--- config.mk ---
export PLATFORM = asap7
export DESIGN_NAME = stream_serializer_flat
export DESIGN_NICKNAME = d
export VERILOG_FILES = /design/src/rtl/stream_serializer_if.sv /design/src/rtl/stream_serializer.sv /design/src/flat_wrapper.sv
export SDC_FILE = /design/constraint.sdc
export NUM_CORES = 2
export LEC_CHECK = 0
export BUFFER_PORTS_ARGS = -buffer_cell BUFx2_ASAP7_75t_R
export CAP_MARGIN = 0
export CORE_MARGIN = 2
export CORE_UTILIZATION = 60
export CORNER = TC
export DETAILED_ROUTE_END_ITERATION = 7
export PLACE_DENSITY = 0.82
export SKIP_LAST_GASP = 1
export SYNTH_ARGS = -nofsm -noshare
export SYNTH_HDL_FRONTEND = slang
export SYNTH_SLANG_ARGS = --single-unit
export TNS_END_PERCENT = 5
--- constraint.sdc ---
# times in ps, capacitances in fF
create_clock -name clk -period 3040 [get_ports clk]
set_input_delay 304 -clock clk [delete_from_list [all_inputs] [get_ports clk]]
set_output_delay 304 -clock clk [all_outputs]
set_load 0.5 [all_outputs]
--- src/rtl/stream_serializer_if.sv ---
// stream_serializer_if
// Bundles the word-in / beat-out handshake of the stream serializer.
//   in_data/in_len/in_valid/in_ready : word input handshake (source -> serializer)
//   out_data/out_last/out_valid/out_ready : beat output handshake (serializer -> sink)
//   busy : serializer holds an unfinished word
// Modports: master = the surrounding logic, slave = the serializer.
interface stream_serializer_if #(
    parameter int INWIDTH  = 256,
    parameter int OUTWIDTH = 8
);
    localparam int NWORDS = INWIDTH / OUTWIDTH;
    localparam int LW     = $clog2(NWORDS) + 1;

    logic [INWIDTH-1:0]  in_data;
    logic [LW-1:0]       in_len;
    logic                in_valid;
    logic                in_ready;
    logic [OUTWIDTH-1:0] out_data;
    logic                out_valid;
    logic                out_last;
    logic                out_ready;
    logic                busy;

    modport master (
        output in_data, in_len, in_valid, out_ready,
        input  in_ready, out_data, out_valid, out_last, busy
    );

    modport slave (
        input  in_data, in_len, in_valid, out_ready,
        output in_ready, out_data, out_valid, out_last, busy
    );
endinterface

--- src/rtl/stream_serializer.sv ---
// stream_serializer
// Width-down serializer: takes one INWIDTH-bit word plus a beat count and emits
// it as OUTWIDTH-bit beats, LSB word first or MSB (highest valid word) first.
// A one-word holding buffer lets back-to-back words stream without a bubble.
// Ports:
//   clk   : clock, all state changes on the rising edge
//   reset : asynchronous, active-high, clears all state
//   bus   : stream_serializer_if.slave (word input, beat output, busy)
module stream_serializer #(
    parameter int INWIDTH   = 256,
    parameter int OUTWIDTH  = 8,
    parameter bit MSB_FIRST = 1'b0
) (
    input  logic                 clk,
    input  logic                 reset,
    stream_serializer_if.slave   bus
);
    localparam int NWORDS = INWIDTH / OUTWIDTH;
    localparam int LW     = $clog2(NWORDS) + 1;

    localparam logic [LW-1:0] LEN_ZERO = {LW{1'b0}};
    localparam logic [LW-1:0] LEN_ONE  = LW'(1);
    localparam logic [LW-1:0] LEN_MAX  = LW'(NWORDS);

    // Lengths beyond the word size emit a full word.
    function automatic logic [LW-1:0] clamp_len(input logic [LW-1:0] len);
        if (len > LEN_MAX) begin
            return LEN_MAX;
        end else begin
            return len;
        end
    endfunction

    // In MSB-first mode the highest valid beat is moved to the top of the
    // shifter so the output always reads from the same fixed slice.
    function automatic logic [INWIDTH-1:0] align_word(input logic [INWIDTH-1:0] data,
                                                      input logic [LW-1:0]      len);
        if (MSB_FIRST) begin
            return data << (int'(LEN_MAX - len) * OUTWIDTH);
        end else begin
            return data;
        end
    endfunction

    logic [INWIDTH-1:0]  sr_r;
    logic [LW-1:0]       cnt_r;
    logic [INWIDTH-1:0]  hold_data_r;
    logic [LW-1:0]       hold_len_r;
    logic                hold_valid_r;

    logic [INWIDTH-1:0]  sr_next_s;
    logic [LW-1:0]       cnt_next_s;
    logic                hold_valid_next_s;
    logic [LW-1:0]       in_len_c_s;
    logic                in_xfer_s;
    logic                out_xfer_s;
    logic                in_nonzero_s;
    logic                free_s;
    logic                load_hold_s;
    logic                load_in_s;
    logic                to_hold_s;
    logic [OUTWIDTH-1:0] beat_s;

    // Handshake qualifiers and load arbitration.
    always_comb begin
        in_len_c_s   = clamp_len(bus.in_len);
        in_xfer_s    = bus.in_valid && bus.in_ready;
        out_xfer_s   = (cnt_r != LEN_ZERO) && bus.out_ready;
        in_nonzero_s = (bus.in_len != LEN_ZERO);
        free_s       = (cnt_r == LEN_ZERO) || ((cnt_r == LEN_ONE) && out_xfer_s);
        load_hold_s  = free_s && hold_valid_r;
        // in_ready implies an empty hold buffer, so this cannot collide with load_hold_s.
        load_in_s    = free_s && !hold_valid_r && in_xfer_s && in_nonzero_s;
        // Zero-length words are swallowed here and never reach the hold buffer.
        to_hold_s    = in_xfer_s && in_nonzero_s && !free_s;
    end

    // Next shifter contents and beat count.
    always_comb begin
        sr_next_s  = sr_r;
        cnt_next_s = cnt_r;
        if (load_hold_s) begin
            sr_next_s  = align_word(hold_data_r, hold_len_r);
            cnt_next_s = hold_len_r;
        end else if (load_in_s) begin
            sr_next_s  = align_word(bus.in_data, in_len_c_s);
            cnt_next_s = in_len_c_s;
        end else if (out_xfer_s) begin
            if (MSB_FIRST) begin
                sr_next_s = sr_r << OUTWIDTH;
            end else begin
                sr_next_s = sr_r >> OUTWIDTH;
            end
            cnt_next_s = cnt_r - LEN_ONE;
        end else begin
            sr_next_s  = sr_r;
            cnt_next_s = cnt_r;
        end
    end

    // Next hold-buffer occupancy.
    always_comb begin
        hold_valid_next_s = hold_valid_r;
        if (load_hold_s) begin
            hold_valid_next_s = 1'b0;
        end else if (to_hold_s) begin
            hold_valid_next_s = 1'b1;
        end else begin
            hold_valid_next_s = hold_valid_r;
        end
    end

    // Shifter, counter and hold-buffer state.
    always_ff @(posedge clk or posedge reset) begin
        if (reset) begin
            sr_r         <= {INWIDTH{1'b0}};
            cnt_r        <= LEN_ZERO;
            hold_data_r  <= {INWIDTH{1'b0}};
            hold_len_r   <= LEN_ZERO;
            hold_valid_r <= 1'b0;
        end else begin
            sr_r         <= sr_next_s;
            cnt_r        <= cnt_next_s;
            hold_valid_r <= hold_valid_next_s;
            if (to_hold_s) begin
                hold_data_r <= bus.in_data;
                hold_len_r  <= in_len_c_s;
            end else begin
                hold_data_r <= hold_data_r;
                hold_len_r  <= hold_len_r;
            end
        end
    end

    // Output beat slice; forced to zero when no beat is pending since the
    // shifter may still hold leftovers of a partly used word.
    always_comb begin
        if (MSB_FIRST) begin
            beat_s = sr_r[INWIDTH-1 -: OUTWIDTH];
        end else begin
            beat_s = sr_r[OUTWIDTH-1:0];
        end
    end

    // Outputs derive only from state (plus reset for in_ready), never from out_ready/in_valid.
    always_comb begin
        bus.out_valid = (cnt_r != LEN_ZERO);
        bus.out_last  = (cnt_r == LEN_ONE);
        bus.busy      = (cnt_r != LEN_ZERO) || hold_valid_r;
        bus.in_ready  = !reset && !hold_valid_r;
        if (cnt_r != LEN_ZERO) begin
            bus.out_data = beat_s;
        end else begin
            bus.out_data = {OUTWIDTH{1'b0}};
        end
    end
endmodule

--- src/flat_wrapper.sv ---
// flat-port wrapper written by rule: the top's interface ports become plain ports
module stream_serializer_flat 
#(
    parameter int INWIDTH   = 256,
    parameter int OUTWIDTH  = 8,
    parameter bit MSB_FIRST = 1'b0
)
  (clk, reset, bus_in_data, bus_in_len, bus_in_valid, bus_out_ready, bus_in_ready, bus_out_data, bus_out_valid, bus_out_last, bus_busy);
  stream_serializer_if #(.INWIDTH(INWIDTH), .OUTWIDTH(OUTWIDTH)) bus_i ();
  input  logic clk;
  input  logic reset;
  input wire logic [$bits(bus_i.in_data)-1:0] bus_in_data;
  input wire logic [$bits(bus_i.in_len)-1:0] bus_in_len;
  input wire logic [$bits(bus_i.in_valid)-1:0] bus_in_valid;
  input wire logic [$bits(bus_i.out_ready)-1:0] bus_out_ready;
  output wire logic [$bits(bus_i.in_ready)-1:0] bus_in_ready;
  output wire logic [$bits(bus_i.out_data)-1:0] bus_out_data;
  output wire logic [$bits(bus_i.out_valid)-1:0] bus_out_valid;
  output wire logic [$bits(bus_i.out_last)-1:0] bus_out_last;
  output wire logic [$bits(bus_i.busy)-1:0] bus_busy;
  assign bus_i.in_data = bus_in_data;
  assign bus_i.in_len = bus_in_len;
  assign bus_i.in_valid = bus_in_valid;
  assign bus_i.out_ready = bus_out_ready;
  assign bus_in_ready = bus_i.in_ready;
  assign bus_out_data = bus_i.out_data;
  assign bus_out_valid = bus_i.out_valid;
  assign bus_out_last = bus_i.out_last;
  assign bus_busy = bus_i.busy;
  stream_serializer #(.INWIDTH(INWIDTH), .OUTWIDTH(OUTWIDTH), .MSB_FIRST(MSB_FIRST)) u_core (.clk(clk), .reset(reset), .bus(bus_i));
endmodule
==> flow_summary.toml <==
[outcome]
status = "finished with violations"
failed_checks = "max-slew violations"

[floorplanning]
rows = 96
core_area_um2 = 677
die_y_um = 30.2
start_util_pct = 61.0
die_width_um = 30.2
dieArea_um2 = 914
pin_count = 278

[global_routing]
grt_pass1_vias = 25800
grt_max_degree = 189
grt_pass1_wl_mm = 14.7
grtUsagem3_pct = 23.9
m4_usage_pct = 3.37
grtUsagem2_pct = 28.5
grt-ovfl-total = 0
grt.total_usage_pct = 11.9
top_usage_layer = "M2"

[critical_path]
critPathRequiredTime_ps = 3110
slowest_stage = "OA211x2"
path_cells = "BUFx2, OR4x1, NOR3x2, OA211x2, NOR3x2, BUFx10, BUFx6f, AOI221x1"
crit_arrival_ps = 884
endpoint_kind = "flop"
critPathLaunchType = "input port"
path_delay_family = "buffers and inverters"
crit_type = "input port to flop"
cp.buffers_inverters = 3
crit_top_cell = "NOR3x2"
cp_slowest_stage_delay_ps = 107
path_max_fanout = 153

[synthesis]
yosysSeqAreaShare_pct = 48.2
synth_adder_area_share_pct = 0
ys_types = 33
avgSynthCellArea_um2 = 0.156
yosys_warnings = 1
synthArstFlopShare_pct = 100
synth_xor_area_share_pct = 0.194
synthFlopType = "DFFASRHQNx1"
synth-simple-area-share_pct = 17.2
synth_seq_cells = 525
synth-compound-area-share_pct = 26.2
synthCells = 2647
synth_comb_area_leader = "compound AO/OA/AOI/OAI gates"
synth_area_um2 = 413

[finish]
syn_to_final_growth_pct = 10.8
multiInputGateArea_um2 = 180
ff_latch_area_um2 = 199
mostFrequentLayoutCells = "525 x DFFASRHQNx1, 525 x TIEHIx1, 308 x OA21x2"
layout-drive-gt1-share_pct = 27.7
num_antenna_cells = 0
nets = 3509
fillers = 3289

[detailed_routing]
drtIter0Drc = 904
wl_per_cell_um = 2.72
vias = 28900
viasPerCell = 8.25
drc = 0
routed_wl_mm = 9.54
dr.pass1.iters = 4
drtAntennaViolNets = 0

[clocking]
cts_resized = 0
clk_pin_slew_ps = 17
cts-root-buf = "BUFx8"
insertion_delay_ps = 104
holdBufCountCts = 0
h-tree-depth = 1
clock_path_buffers = 3
cts_tree = "done"
cts_buffers = 29
cts_num_sinks = 525
post_cts.repair.setup_buffers = 0

[sta]
setup_viol = 0
holdWs_ps = 60.2
fin_crit_sh_pct = 26.8
worst_clock_skew_ps = 12.4
rsz0062_at_grt = "no"
min_period_ps = 813
maxSlewHeadroom_pct = -57.5
fin_tns_setup_ps = 0
hold_violations = 0
worst_slew_pin_slew_ps = 504
fmax_mhz = 1230
finalMaxSlewViolations = 291

[pwr]
p_per_area_mw_per_mm2 = 1640
p_leak_nw = 314
ir_drop_v = 0.000730

[run]
drv_cap = 0

[place]
numPortBuffers = 277
finalWeightedCongestion = 0.578
dp_hpwl_mm = 5.88

[worst_hold_path]
hold_path_class = "flop to flop"
-- per-layer routing --
metal / share of wire, % / wire [µm]
M2: 32 / 3080
M4: 14 / 1330
M6: 0 / 0
M5: 4.1 / 395
M7: 0 / 0
M3: 50 / 4740
-- registers in the layout (all words and copies together) (netlist names) --
| register | count |
|---|---|
| u_core.sr_r | 256 |
| u_core.hold_valid_r | 1 |
| u_core.cnt_r | 6 |
| u_core.hold_data_r | 256 |
| u_core.hold_len_r | 6 |
-- power breakdown --
| part | total [mW] | internal [mW] | switching (mW) | leakage, nW |
|---|---|---|---|---|
| logic | 0.211 | 0.119 | 0.0915 | 193 |
| registers | 0.387 | 0.324 | 0.0627 | 102 |
| clock network | 0.153 | 0.0800 | 0.0727 | 18.6 |
-- cells in the mapped netlist, types with 5 or more instances --
cell type | count | share of area (%)
AOI21x1 | 8 | 0.23
OAI21x1 | 6 | 0.17
NOR2x1 | 10 | 0.21
BUFx12f | 11 | 0.70
AND2x2 | 215 | 4.6
AO222x2 | 8 | 0.34
AND4x1 | 250 | 6.2
BUFx2 | 194 | 3.4
OA21x2 | 308 | 7.6
DFFASRHQNx1 | 525 | 48
OR4x1 | 6 | 0.15
BUFx6f | 8 | 0.28
AOI221x1 | 252 | 12
XNOR2x2 | 5 | 0.19
AO21x1 | 242 | 5.1
INVx1 | 263 | 2.8
NAND2x1 | 263 | 5.6
BUFx3 | 49 | 1.0
-- kinds of logic after synthesis --
family / after synthesis
compound gates: 831
xor+xnor: 5
buf+inv: 526
flops: 525
other cells: 1
simple gates: 759
-- cell type report --
| cell class | instances | area share, % |
|---|---|---|
| clock buffers | 43 | 2.50 |
| inverters | 263 | 2.52 |
| flip-flops and latches | 525 | 43.5 |
| well taps | 241 | 1.54 |
| clock inverters | 10 | 0.185 |
| repair buffers | 304 | 5.46 |
| multi-input cells | 1595 | 39.3 |
| tie cells | 525 | 5.02 |
-- metrics by stage --
step / worst slack [ps] / util (%) / cell area [µm²] / std cells / power (mW)
final: 2227 / 67.5 / 458 / 3506 / 0.751
after detailed placement: 2220 / 65.5 / 444 / 3450 / 0.597
after CTS: 2243 / 67.4 / 456 / 3503 / 0.748
after global routing: 2239 / 67.5 / 458 / 3506 / 0.770
after floorplan: 636 / - / 436 / 3171 / 0.575
after global placement: 2224 / 65.5 / 444 / 3450 / 0.592
-- path summary, 6_finish.rpt --
check | start | cells past startpoint | endpoint | slack [ps]
setup / recovery | bus_in_len[0] | 8 | u_core.sr_r[121] | 2227
hold / removal | u_core.hold_len_r[0] | 1 | u_core.hold_len_r[0] | 60
setup reg to reg | u_core.cnt_r[1] | 7 | u_core.sr_r[121] | 2346
hold reg to reg | u_core.hold_len_r[0] | 1 | u_core.hold_len_r[0] | 60
max in group asynchronous | reset | 4 | u_core.hold_data_r[113] | 2356
min in group asynchronous | reset | 2 | u_core.sr_r[249] | 233
No activity file was read; power rests on OpenSTA's default activity.
